<file path="config.mk">
export PLATFORM = asap7
export DESIGN_NAME = vga_timing_multi
export DESIGN_NICKNAME = d
export VERILOG_FILES = /design/src/rtl/vga_timing_pkg.sv /design/src/rtl/vga_axis_counter.sv /design/src/rtl/vga_timing_multi.sv
export SDC_FILE = /design/constraint.sdc
export NUM_CORES = 1
export LEC_CHECK = 0
export BUFFER_PORTS_ARGS = -buffer_cell BUFx4_ASAP7_75t_R
export CORE_MARGIN = 0.75
export CORE_UTILIZATION = 50
export CORNER = WC
export CTS_BUF_LIST = BUFx4_ASAP7_75t_R BUFx8_ASAP7_75t_R
export DETAILED_ROUTE_END_ITERATION = 8
export PLACE_DENSITY = 0.79
export SLEW_MARGIN = 20
export SYNTH_ARGS = -nofsm -noshare
export SYNTH_HDL_FRONTEND = slang
export SYNTH_SLANG_ARGS = --single-unit
</file>
<file path="constraint.sdc">
# times in ps, capacitances in fF
create_clock -name clk -period 570 [get_ports clk]
set_input_delay 85.5 -clock clk [delete_from_list [all_inputs] [get_ports clk]]
set_output_delay 85.5 -clock clk [all_outputs]
set_load 2 [all_outputs]
</file>
<file path="src/rtl/vga_timing_pkg.sv">
// vga_timing_pkg
//   Shared timing description for the multi-mode VGA timing generator.
//   mode_t   : one video mode (active size, porches, sync widths, polarities;
//              polarity 1 = sync asserted high, 0 = asserted low).
//   MODES    : the built-in mode table, indexed by mode number.
//   htotal/vtotal and the sync-boundary helpers derive the per-axis
//   thresholds from a mode_t so every user computes them the same way.
package vga_timing_pkg;

    typedef struct packed {
        logic [15:0] width;
        logic [15:0] hfront;
        logic [15:0] hsync;
        logic [15:0] hback;
        logic [15:0] height;
        logic [15:0] vfront;
        logic [15:0] vsync;
        logic [15:0] vback;
        logic        hpol;
        logic        vpol;
    } mode_t;

    localparam int MODE_COUNT = 2;

    // 720x480: HTOTAL 896, VTOTAL 499, negative hsync, positive vsync
    localparam mode_t MODE_720X480 = '{
        width: 16'd720, hfront: 16'd24, hsync: 16'd64, hback: 16'd88,
        height: 16'd480, vfront: 16'd3, vsync: 16'd10, vback: 16'd6,
        hpol: 1'b0, vpol: 1'b1
    };

    // 640x480: HTOTAL 800, VTOTAL 525, both syncs negative
    localparam mode_t MODE_640X480 = '{
        width: 16'd640, hfront: 16'd16, hsync: 16'd96, hback: 16'd48,
        height: 16'd480, vfront: 16'd10, vsync: 16'd2, vback: 16'd33,
        hpol: 1'b0, vpol: 1'b0
    };

    // Packed array: index 0 is the rightmost element of the concatenation
    localparam mode_t [MODE_COUNT-1:0] MODES = {MODE_640X480, MODE_720X480};

    function automatic int unsigned htotal(mode_t m);
        return 32'(m.width) + 32'(m.hfront) + 32'(m.hsync) + 32'(m.hback);
    endfunction

    function automatic int unsigned vtotal(mode_t m);
        return 32'(m.height) + 32'(m.vfront) + 32'(m.vsync) + 32'(m.vback);
    endfunction

    function automatic int unsigned h_sync_start(mode_t m);
        return 32'(m.width) + 32'(m.hfront);
    endfunction

    function automatic int unsigned h_sync_end(mode_t m);
        return 32'(m.width) + 32'(m.hfront) + 32'(m.hsync);
    endfunction

    function automatic int unsigned v_sync_start(mode_t m);
        return 32'(m.height) + 32'(m.vfront);
    endfunction

    function automatic int unsigned v_sync_end(mode_t m);
        return 32'(m.height) + 32'(m.vfront) + 32'(m.vsync);
    endfunction

endpackage

</file>
<file path="src/rtl/vga_axis_counter.sv">
// vga_axis_counter
//   One raster axis: a counter that steps on inc and wraps after 'last',
//   plus decode of the active region and the sync region.
//   Ports:
//     clk, reset      : clock, synchronous active-high reset (count -> 0)
//     inc             : step enable for this axis
//     active_len      : active-region length (region is cnt < active_len)
//     sync_start/end  : sync region is sync_start <= cnt < sync_end
//     last            : final count before wrapping to 0 (total - 1)
//     cnt             : current count
//     at_last         : cnt == last
//     at_pre_sync     : cnt == sync_start - 1 (the count before sync begins)
//     in_active       : cnt inside the active region
//     in_sync         : cnt inside the sync region (raw, polarity not applied)
//   Bounds are W+1 bits wide so that an end equal to 2^W is representable.
module vga_axis_counter
#(
    parameter int W = 11
) (
    input  logic         clk,
    input  logic         reset,
    input  logic         inc,
    input  logic [W:0]   active_len,
    input  logic [W:0]   sync_start,
    input  logic [W:0]   sync_end,
    input  logic [W-1:0] last,
    output logic [W-1:0] cnt,
    output logic         at_last,
    output logic         at_pre_sync,
    output logic         in_active,
    output logic         in_sync
);

    localparam int WB = W + 1;

    logic [W:0] cnt_w;

    always_ff @(posedge clk) begin
        if (reset) begin
            cnt <= '0;
        end else if (inc) begin
            cnt <= at_last ? '0 : cnt + W'(1);
        end
    end

    assign cnt_w       = {1'b0, cnt};
    assign at_last     = (cnt == last);
    assign at_pre_sync = ((cnt_w + WB'(1)) == sync_start);
    assign in_active   = (cnt_w < active_len);
    assign in_sync     = (cnt_w >= sync_start) && (cnt_w < sync_end);

endmodule

</file>
<file path="src/rtl/vga_timing_multi.sv">
// vga_timing_multi
//   Multi-mode VGA raster timing generator. x/y walk the raster at one pixel
//   per advance cycle; the active mode can only change at a frame boundary.
//   Optional feature macro: VGA_TIMING_FRAME_CNT_EN (frame counter register;
//   when undefined, frame_cnt is tied to 0).
//   Parameters: NUM_MODES, XW, YW, FRAME_W, MODE_TABLE (defaults to MODES).
//   Ports:
//     clk, reset        : clock, synchronous active-high reset
//     advance           : pixel-advance enable
//     mode_sel          : requested mode, sampled only on frame_start
//     x, y              : raster counters
//     hsync, vsync      : sync levels with the active mode's polarity
//     blank             : high outside the active area
//     hsync_pulse       : advance strobe one pixel before hsync asserts
//     vsync_pulse       : advance strobe at the end of the line before vsync
//     line_start        : advance strobe on the last pixel of a line
//     frame_start       : advance strobe on the last pixel of a frame
//     mode_active       : mode currently being generated
//     frame_cnt         : frame counter
module vga_timing_multi
    import vga_timing_pkg::*;
#(
    parameter int                    NUM_MODES  = 2,
    parameter int                    XW         = 11,
    parameter int                    YW         = 10,
    parameter int                    FRAME_W    = 8,
    parameter mode_t [NUM_MODES-1:0] MODE_TABLE = MODES
) (
    input  logic                         clk,
    input  logic                         reset,
    input  logic                         advance,
    input  logic [$clog2(NUM_MODES)-1:0] mode_sel,
    output logic [XW-1:0]                x,
    output logic [YW-1:0]                y,
    output logic                         hsync,
    output logic                         vsync,
    output logic                         blank,
    output logic                         hsync_pulse,
    output logic                         vsync_pulse,
    output logic                         line_start,
    output logic                         frame_start,
    output logic [$clog2(NUM_MODES)-1:0] mode_active,
    output logic [FRAME_W-1:0]           frame_cnt
);

    localparam int MW  = $clog2(NUM_MODES);
    localparam int MLW = MW + 1;
    localparam int XB  = XW + 1;
    localparam int YB  = YW + 1;
    localparam logic [MW:0] MODE_LIMIT = MLW'(NUM_MODES);

    // Reject tables whose totals cannot be represented by the counters
    if (NUM_MODES < 2) begin : g_num_modes_err
        $error("vga_timing_multi: NUM_MODES must be at least 2");
    end

    for (genvar m = 0; m < NUM_MODES; m++) begin : g_mode_chk
        if (htotal(MODE_TABLE[m]) > (2 ** XW)) begin : g_h_err
            $error("vga_timing_multi: HTOTAL of a mode exceeds 2**XW");
        end
        if (vtotal(MODE_TABLE[m]) > (2 ** YW)) begin : g_v_err
            $error("vga_timing_multi: VTOTAL of a mode exceeds 2**YW");
        end
    end

    logic [MW-1:0] mode_q;
    mode_t         cur;

    logic [XW:0]   h_len, h_sstart, h_send;
    logic [XW-1:0] h_last;
    logic [YW:0]   v_len, v_sstart, v_send;
    logic [YW-1:0] v_last;

    logic x_last, x_pre, x_act, x_sync;
    logic y_last, y_pre, y_act, y_sync;
    logic step;

    assign cur = MODE_TABLE[mode_q];

    assign h_len    = XB'(cur.width);
    assign h_sstart = XB'(h_sync_start(cur));
    assign h_send   = XB'(h_sync_end(cur));
    assign h_last   = XW'(htotal(cur) - 32'd1);

    assign v_len    = YB'(cur.height);
    assign v_sstart = YB'(v_sync_start(cur));
    assign v_send   = YB'(v_sync_end(cur));
    assign v_last   = YW'(vtotal(cur) - 32'd1);

    // Strobes are suppressed while reset is held so reset wins over advance
    assign step = advance && !reset;

    vga_axis_counter #(.W(XW)) u_x_axis (
        .clk         (clk),
        .reset       (reset),
        .inc         (advance),
        .active_len  (h_len),
        .sync_start  (h_sstart),
        .sync_end    (h_send),
        .last        (h_last),
        .cnt         (x),
        .at_last     (x_last),
        .at_pre_sync (x_pre),
        .in_active   (x_act),
        .in_sync     (x_sync)
    );

    vga_axis_counter #(.W(YW)) u_y_axis (
        .clk         (clk),
        .reset       (reset),
        .inc         (advance && x_last),
        .active_len  (v_len),
        .sync_start  (v_sstart),
        .sync_end    (v_send),
        .last        (v_last),
        .cnt         (y),
        .at_last     (y_last),
        .at_pre_sync (y_pre),
        .in_active   (y_act),
        .in_sync     (y_sync)
    );

    assign line_start  = step && x_last;
    assign frame_start = line_start && y_last;
    assign hsync_pulse = step && x_pre;
    assign vsync_pulse = line_start && y_pre;

    assign hsync = cur.hpol ? x_sync : ~x_sync;
    assign vsync = cur.vpol ? y_sync : ~y_sync;
    assign blank = ~(x_act && y_act);

    // The counters wrap to 0 on the same edge, so pixel (0,0) of the next
    // frame is already generated with the newly selected mode.
    always_ff @(posedge clk) begin
        if (reset) begin
            mode_q <= '0;
        end else if (frame_start && ({1'b0, mode_sel} < MODE_LIMIT)) begin
            mode_q <= mode_sel;
        end
    end

    assign mode_active = mode_q;

`ifdef VGA_TIMING_FRAME_CNT_EN
    logic [FRAME_W-1:0] frame_q;

    always_ff @(posedge clk) begin
        if (reset) begin
            frame_q <= '0;
        end else if (frame_start) begin
            frame_q <= frame_q + FRAME_W'(1);
        end
    end

    assign frame_cnt = frame_q;
`else
    assign frame_cnt = '0;
`endif

endmodule

</file>
==> results of run 1 <==
[critical path, stage by stage, from the launching register on]
cell	delay, ps
DFFHQNx1	106
OR5x1	89
OR3x1	59
OA21x2	44
AOI21x1	24
AND4x2	54
BUFx6f	26
[cell families after synthesis]
family / after synthesis / share of synthesized area
simple gates: 82 / 0.307
buf+inv: 60 / 0.170
compound gates: 53 / 0.221
flops: 22 / 0.250
xor+xnor: 8 / 0.0501
other cells: 1 / 0.00171
[how the worst min path moves through the flow]
stage,endpoint,startpoint
detailed placement,u_y_axis.cnt[7],u_y_axis.cnt[7]
global placement,u_y_axis.cnt[7],u_y_axis.cnt[7]
global route,u_x_axis.cnt[5],reset
CTS,u_x_axis.cnt[5],reset
finish,u_x_axis.cnt[5],reset
floorplan,u_y_axis.cnt[7],u_y_axis.cnt[7]
[per-layer routing]
layer / GRT usage / vias up / wire length [µm]
M5: 0.0292 / 0 / 19
M2: 0.202 / 1094 / 198
M4: 0.0218 / 30 / 59
M3: 0.175 / 157 / 259
M6: 0 / 0 / 0
M7: 0 / - / 0
M1: - / 851 / -
[sequential cells by signal, summed over array words and instances, names as in the netlist]
| register | flops |
|---|---|
| u_x_axis.cnt | 11 |
| u_y_axis.cnt | 10 |
| mode_active | 1 |
[power groups by stage]
stage                     sequential [W]  combinational (W)  clock (W)
after floorplan                0.0000414          0.0000110          0
after global placement         0.0000416          0.0000139          0
after detailed placement       0.0000417          0.0000139          0
after CTS                      0.0000399          0.0000146  0.0000201
after global routing           0.0000400          0.0000154  0.0000212
final                          0.0000399          0.0000146  0.0000205
[what timing repair did]
action                                  in CTS  in global routing
pin swaps                                    5                  7
hold buffers                                 0                  0
endpoints found under the setup margin       4                  4
hold endpoints to repair                     0                  0
resized for setup                            4                  4
setup buffers                                5                  7
cloned                                       0                  0
[layout by cell type, fill, tap and decap left out]
cell,n
OR3x1,12
AND4x1,7
BUFx2,27
INVx3,2
BUFx6f,2
AO21x2,2
OAI22x1,1
NOR3x1,2
AO21x1,16
AND3x1,15
AO221x1,1
AO22x1,1
INVx2,7
OR4x2,1
DFFHQNx1,21
AND2x2,9
AO221x2,1
OA21x2,9
XNOR2x2,8
NOR2x1,10
DFFHQNx2,1
AND5x2,1
AO32x1,2
AND5x1,5
OR2x2,4
INVx1,25
AOI21x1,8
AND4x2,3
AND3x4,1
OR5x1,2
BUFx4,33
NAND2x1,4
OR4x1,6
OA211x2,6
TIELOx1,8
OAI21x1,6
[stage by stage]
step	hold WS [ps]	setup slack [ps]	setup TNS, ps	utilization	cell area, µm²
after CTS	38.5	0.398	0	0.598	29.9
after global placement	93.4	59.9	0	0.580	29.0
after global routing	39.2	-4.74	-4.74	0.613	30.7
after detailed placement	93.8	54.9	0	0.580	29.0
final	38.8	2.28	0	0.613	30.7
after floorplan	88.8	51.6	0	-	25.9
[synthesized netlist by cell type, types with 7 or more instances]
cell / count
OA21x2: 9
OR3x1: 12
BUFx2: 13
NOR2x1: 10
XNOR2x2: 8
DFFHQNx1: 22
INVx2: 7
INVx1: 25
AND4x1: 7
AO21x1: 16
AOI21x1: 8
AND3x1: 16
AND2x2: 9
[layout make-up]
cell class                      count  area, µm²  share of cell area
Multi-Input combinational cell    143       15.1               0.492
Sequential cell                    22       6.43               0.210
Timing Repair Buffer               59       5.32               0.173
Inverter                           33       1.57              0.0513
Tap cell                           52       1.52              0.0494
Tie cell                            8      0.350              0.0114
Clock buffer                        3      0.306             0.00998
Clock inverter                      1     0.0729             0.00238
==> flow_summary.yaml, run 1 <==
worst_hold_path:
  hp-class: "input port to flop"
  whs_path_depth: 2
routing:
  first_pass_iters: 4
  post_drt_wl_per_cell_um: 1.67
  detail-route-antenna-nets: 0
  route.detailed.drc: 0
  dr_total_vias: 2132
  via_per_inst: 6.64
  dr.first_iter.drc_count: 47
  wirelength_um: 536
yosys:
  avgSynthCellArea_um2: 0.113
  ys_seq_area_frac: 0.250
  synth-main-ff-cell: "DFFHQNx1"
  synth_seq_cells: 22
  async_flop_share: 0
  ys_types: 35
  netlist_area_um2: 25.6
  yosysWarnings: 1
  synth_area_leaders: "DFFHQNx1 25%, AND3x1 5.5%, AO21x1 5.5%"
  yosys.area.top_type: "DFFHQNx1"
  synth_cells: 226
  yosysTopAreaCellShare: 0.250
sta:
  setup_viol: 0
  rsz0062_at_grt: "yes"
  min_period_ps: 568
  tightestPinTransition_ps: 103
  fin_crit_sh: 0.996
  drv_slew: 0
  fmax_mhz: 1760
  hold_violations: 0
  finClkSkew_ps: 4.57
  max_slew_margin: 0.678
pwr:
  p_per_area_nw_per_um2: 2440
  p_int_w: 0.0000530
  peakVddDrop_mv: 0.899
  switching_share: 0.286
  p_leak_nw: 487
  p_sw_w: 0.0000214
  power.share.clock: 0.273
  seq_power_share: 0.532
  power_w: 0.0000749
  pwr-share-comb: 0.195
global_routing:
  grtUsageTotal: 0.0887
  grt_max_degree: 14
  grt_pass1_vias: 1976
  grt_pass1_wl_um: 884
  grt_overflow: 0
floorplan:
  dieArea_um2: 75.0
  initial_core_util: 0.512
  row_count: 26
  die_x_um: 8.66
  die_h_um: 8.66
  design.core.area_um2: 50.0
  io_pins: 41
setup_path:
  ff2ff_path_depth: 7
  r2r_start: "u_y_axis.cnt[3]"
  cp-startpoint: "u_y_axis.cnt[1]"
  setup.worst_path.end_class: "primary output"
  crit_path_start_kind: "flop"
  r2r_end: "u_y_axis.cnt[7]"
  cp.required_ps: 485
  r2r_slack_ps: 147
  cp_max_fo: 4
  critPathCapture: "vsync_pulse"
  path_class: "flop to primary output"
  worst-endpoint-arrival_ps: 482
cells_and_area:
  area_delta_synth_final_pct: 19.7
  fin_nets: 274
  nFillCells: 289
  drive_gt1_frac: 0.435
  diodes: 0
  finalNonFillerCells: 321
cts:
  cts_max_level: 1
  insertion_delay_ps: 78
  numCtsBuffers: 3
  cts_root_buf: "BUFx4"
  clockBufferDepth: 2
  cts_tree: "built"
  clk_pin_slew_worst_paths_ps: 41
  cts_sinks: 22
placed_design:
  dpl.cell_count: 305
  gpl.final_weighted_congestion: 0.552
  dp_hpwl_um: 398
  io_buffers: 32
flow_run:
  cap_violations: 0
status:
  status: "finished, final reports clean"
(Power assumes the default switching activity.)
==> run 2, diff against run 1 <==
Clock period 570 ps to 720 ps, I/O delays scaled along.
==> run 2 against run 1 <==
- clock-buffer cell count rose by 1
- critical path depth did not move
- register-to-register slack improved by 81 ps
- clock power is 9% lower
- die area is the same
- combinational power shrank 30%
- total power is 19% lower
- critical endpoint unchanged
- highest routed layer unchanged
==> flow_summary.yaml, run 2 (synthesized netlist as in run 1, its figures left out) <==
status:
  status: "finished, final reports clean"
routing:
  post_drt_wl_per_cell_um: 1.66
  first_pass_iters: 3
  dr.first_iter.drc_count: 56
  dr_total_vias: 2005
  wl_m2_um: 195
  via_per_inst: 6.80
  detail-route-antenna-nets: 0
  wl_m4_um: 39
  dr_wl_m3_um: 238
  wirelength_um: 489
  route.detailed.drc: 0
setup_path:
  setup.worst_path.end_class: "primary output"
  worst-endpoint-arrival_ps: 554
  crit_path_start_kind: "flop"
  cp_max_fo: 8
  cp-startpoint: "u_x_axis.cnt[4]"
  r2r_start: "u_x_axis.cnt[4]"
  cp.required_ps: 612
  path_class: "flop to primary output"
pwr:
  seq_power_share: 0.529
  peakVddDrop_mv: 0.720
  p_per_area_nw_per_um2: 2140
  switching_share: 0.260
  power.share.clock: 0.304
  power_w: 0.0000610
  p_int_w: 0.0000447
  p_leak_nw: 440
  p_sw_w: 0.0000158
  pwr-share-comb: 0.167
floorplan:
  row_count: 26
  die_h_um: 8.66
  initial_core_util: 0.512
  io_pins: 41
  die_x_um: 8.66
  design.core.area_um2: 50.0
  dieArea_um2: 75.0
sta:
  min_period_ps: 662
  max_slew_margin: 0.481
  rsz0062_at_grt: "no"
  tns_ps: 0
  tightestPinTransition_ps: 166
  fin_crit_sh: 0.920
  fmax_mhz: 1510
  drv_slew: 0
  finClkSkew_ps: 3.58
  fin_ws_ps: 57.7
  hold_violations: 0
  setup_viol: 0
cts:
  clockBufferDepth: 2
  cts_sinks: 22
  post_cts_resized: 0
  clk_pin_slew_worst_paths_ps: 38
  numCtsBuffers: 3
  cts_root_buf: "BUFx4"
  cts_max_level: 1
  cts_hold_buf: 0
  insertion_delay_ps: 76
  post-cts-setup-buffers: 0
  cts_tree: "built"
cells_and_area:
  largest-register: "u_x_axis.cnt"
  layout_common_cells: "35 x BUFx4, 25 x INVx1, 22 x DFFHQNx1, 16 x AND3x1, 16 x AO21x1"
  area_delta_synth_final_pct: 11.1
  diodes: 0
  drive_gt1_frac: 0.362
  layout_commonest_cell: "BUFx4"
  largest_register_ffs: 11
  nFillCells: 284
  fin_nets: 248
  final_cell_area_um2: 28.5
  finalNonFillerCells: 295
placed_design:
  dp_hpwl_um: 373
  dpl.cell_count: 291
  dpl-instance-area_um2: 28.0
  place_ws_ps: 148
  gpl.final_weighted_congestion: 0.542
  io_buffers: 32
flow_run:
  cap_violations: 0
worst_hold_path:
  holdCritStartpoint: "reset"
  hp-class: "input port to flop"
global_routing:
  grt_overflow: 0
  grt_pass1_vias: 1882
  grtUsageTotal: 0.0830
  grt_max_degree: 17
  grt_pass1_wl_um: 835
## run 2: routing by layer
metal  vias to the layer above  track usage  share of wire
M3                         115        0.161           0.49
M6                           0            0              0
M2                        1062        0.197           0.40
M5                           0       0.0258          0.033
M4                          29       0.0169          0.080
M7                           -            0              0
M1                         799            -              -
## run 2: final cells by class
class / count / area [µm²] / area share
repair buffers: 33 / 3.34 / 0.117
clock buffers: 4 / 0.481 / 0.0169
multi-input cells: 143 / 14.8 / 0.520
flip-flops and latches: 22 / 6.42 / 0.225
well taps: 52 / 1.52 / 0.0532
tie cells: 8 / 0.350 / 0.0123
inverters: 33 / 1.57 / 0.0553
## run 2: per-stage QoR
step | utilization | hold WS, ps
after detailed placement | 0.560 | 93.7
after floorplan | - | 88.8
after CTS | 0.569 | 64.0
after global placement | 0.560 | 93.0
final | 0.569 | 64.6
after global routing | 0.569 | 64.8
## run 2: worst paths after layout
check                                  endpoint  slack, ps  cells after the start
worst min-delay path            u_x_axis.cnt[5]         65                      2
worst min register to register  u_y_axis.cnt[7]         94                      1
worst max register to register  u_y_axis.cnt[4]        229                      6
worst max-delay path                vsync_pulse         58                      6
## run 2: worst max-delay path: stages, from the launching register on
cell and delay, ps:
DFFHQNx1 113, OR5x1 122, INVx3 21, OA211x2 58
AND3x1 64, AND4x2 61, BUFx4 38
## run 2: power by group through the flow
stage / clock, W / sequential, W / combinational, W
final: 0.0000186 / 0.0000322 / 0.0000102
after global routing: 0.0000195 / 0.0000323 / 0.0000108
after CTS: 0.0000186 / 0.0000322 / 0.0000102
after detailed placement: 0 / 0.0000334 / 0.0000102
after global placement: 0 / 0.0000334 / 0.0000102
after floorplan: 0 / 0.0000328 / 0.00000879
==> run 3, diff against run 2 <==
Settings changed: PLACE_DENSITY 0.79 to 0.75, SYNTH_HIERARCHICAL from default to 1, SYNTH_MINIMUM_KEEP_SIZE from default to 0.
==> run 3 against run 2 <==
- register-to-register slack worse by 150 ps
- worst setup slack worse by 36 ps
- critical path depth up 2
- largest cell class unchanged
- global-route usage up 1.0 points
- first-iteration DRC count up 91%
- critical path type unchanged
- wire length up 90%
==> flow_summary.yaml, run 3 <==
cells_and_area:
  layout_common_cells: "88 x TIELOx1, 61 x TIEHIx1, 40 x INVx1, 36 x BUFx4, 30 x XNOR2x2"
  drive_gt1_frac: 0.363
  area_delta_synth_final_pct: 22.0
  final_cell_area_um2: 58.7
  largest_register_ffs: 11
  layout_commonest_cell: "TIELOx1"
  diodes: 0
  largest-register: "u_x_axis/cnt"
  fin_nets: 591
cts:
  cts_sinks: 22
  clk_pin_slew_worst_paths_ps: 36
  numCtsBuffers: 3
  insertion_delay_ps: 76
  cts_max_level: 1
  post_cts_resized: 0
  cts_hold_buf: 0
  post-cts-setup-buffers: 0
  clockBufferDepth: 2
  cts_root_buf: "BUFx4"
  cts_tree: "built"
routing:
  route.detailed.drc: 0
  wirelength_um: 928
  post_drt_wl_per_cell_um: 1.41
  dr_total_vias: 3875
  dr.first_iter.drc_count: 107
  wl_m4_um: 72
  via_per_inst: 5.89
  wl_m2_um: 363
  detail-route-antenna-nets: 0
  first_pass_iters: 4
  dr_wl_m3_um: 478
placed_design:
  dp_hpwl_um: 755
  gpl.final_weighted_congestion: 0.542
  io_buffers: 32
  dpl-instance-area_um2: 58.3
sta:
  hold_violations: 0
  tns_ps: 0
  fin_crit_sh: 0.970
  min_period_ps: 698
  rsz0062_at_grt: "no"
  setup_viol: 0
  drv_slew: 0
  max_slew_margin: 0.464
  tightestPinTransition_ps: 171
  fmax_mhz: 1430
  finClkSkew_ps: 3.90
global_routing:
  grt_pass1_vias: 3695
  grt_max_degree: 19
  grtUsageTotal: 0.0932
  grt_overflow: 0
  grt_pass1_wl_um: 1550
setup_path:
  crit_family: "XOR/XNOR gates"
  r2r_end: "u_y_axis/cnt[5]"
  path_class: "flop to primary output"
  cp.required_ps: 612
  crit_path_cell_trace: "INVx3, XNOR2x2, OR3x1, OA211x2, OAI22x1, AND4x1, XNOR2x2, BUFx4"
  cp_max_fo: 15
  r2r_start: "mode_active"
  worst-endpoint-arrival_ps: 590
  crit_buf_inv: 2
  setup.worst_path.end_class: "primary output"
  crit_path_start_kind: "flop"
  ff2ff_path_depth: 10
  cp_slowest_cell: "DFFHQNx2"
  crit_cells: 8
  cp_slowest_stage_delay_ps: 122
  cpMostUsedCell: "XNOR2x2"
  r2r_slack_ps: 75
yosys:
  ys_seq_area_frac: 0.133
  synth_common_cells: "41 x INVx1, 30 x XNOR2x2, 27 x AO21x1, 27 x BUFx2, 26 x OR3x1"
  yosysTopAreaCellShare: 0.133
  yosys.area.top_type: "DFFHQNx1"
  avgSynthCellArea_um2: 0.114
  synth-main-ff-cell: "DFFHQNx1"
  synth_seq_cells: 22
  synth_area_leaders: "DFFHQNx1 13%, XNOR2x2 10%, XOR2x2 8.0%"
  synthMostInstantiatedCell: "INVx1"
  synth_cells: 420
  async_flop_share: 0
  ys_types: 42
  yosysWarnings: 34
  netlist_area_um2: 48.1
worst_hold_path:
  holdCritStartpoint: "reset"
  hp-class: "input port to flop"
  whs_endpoint: "u_y_axis/cnt[3]"
  whs_path_depth: 2
pwr:
  power_w: 0.0000659
  p_leak_nw: 769
  peakVddDrop_mv: 0.651
  p_per_area_nw_per_um2: 1120
floorplan:
  design.core.area_um2: 95.0
  die_x_um: 11.3
  die_h_um: 11.3
  io_pins: 41
  initial_core_util: 0.506
  row_count: 36
  dieArea_um2: 128
status:
  status: "finished, final reports clean"
flow_run:
  cap_violations: 0
## run 3: changes by cell type after synthesis, moves of 8 or more
cell     previous run  this run
XOR2x2              0        24
XNOR2x2             8        30
MAJx2               0        19
INVx1              25        41
OR2x2               4        20
BUFx2              13        27
OR3x1              12        26
AO21x1             16        27
OA21x2              9        20
OA211x2             6        15
NAND2x1             4        12
## run 3: through the flow
stage          cells  setup slack [ps]  hold slack (ps)  utilization
2_1_floorplan    567              43.0             99.3            -
3_3_place_gp     654              90.5              119        0.613
3_5_place_dp     654              82.5              120        0.613
4_1_cts          658              6.11             61.8        0.618
5_1_grt          658              4.50             60.4        0.618
6_report         658              21.6             61.8        0.618
## run 3: worst register-to-register path, stage delays in order (launching register included)
cell and delay [ps]:
DFFHQNx2 122, BUFx6f 53, XOR2x2 60, AND4x1 45
AND5x1 65, AND2x2 54, INVx1 49, OR3x1 60
OR2x2 41, XNOR2x2 44, AND3x1 35
## run 3: cell families after synthesis
family                     Yosys count  synth area share
DFF                                 22             0.133
other                                2           0.00182
xor gates and xnor gates            59             0.198
buffers and inverters               80             0.106
and+or+nand+nor                    134             0.260
AOI/OAI and AO/OA                  104             0.249
adders and majority gates           19            0.0518
## run 3: power breakdown
group	internal (W)	switching (W)
logic	0.00000948	0.00000997
clock network	0.00000783	0.00000885
registers	0.0000288	0.000000168
total	0.0000461	0.0000190
## run 3: layout make-up
| type | instances | area, µm² |
|---|---|---|
| Clock buffer | 4 | 0.408 |
| Fill cell | 575 | 36.3 |
| Inverter | 42 | 1.88 |
| Multi-Input combinational cell | 316 | 36.5 |
| Sequential cell | 22 | 6.43 |
| Tap cell | 72 | 2.10 |
| Tie cell | 149 | 6.52 |
| Timing Repair Buffer | 53 | 4.87 |
## run 3: how the worst max path moves through the flow
| stage | endpoint | slack, ps | start |
|---|---|---|---|
| after global routing | vsync_pulse | 5 | mode_active |
| final | vsync | 22 | mode_active |
| after detailed placement | u_y_axis/cnt[5] | 82 | mode_active |
| after floorplan | u_y_axis/cnt[5] | 43 | mode_active |
| after CTS | vsync | 6 | mode_active |
| after global placement | u_y_axis/cnt[5] | 90 | mode_active |
## run 3: per-layer routing
metal / vias to the layer above / GRT usage / part of all wire
M1: 1638 / - / -
M3: 172 / 0.206 / 0.52
M4: 28 / 0.0135 / 0.078
M6: 0 / 0 / 0
M7: - / 0 / 0
M2: 2037 / 0.212 / 0.39
M5: 0 / 0.0153 / 0.016
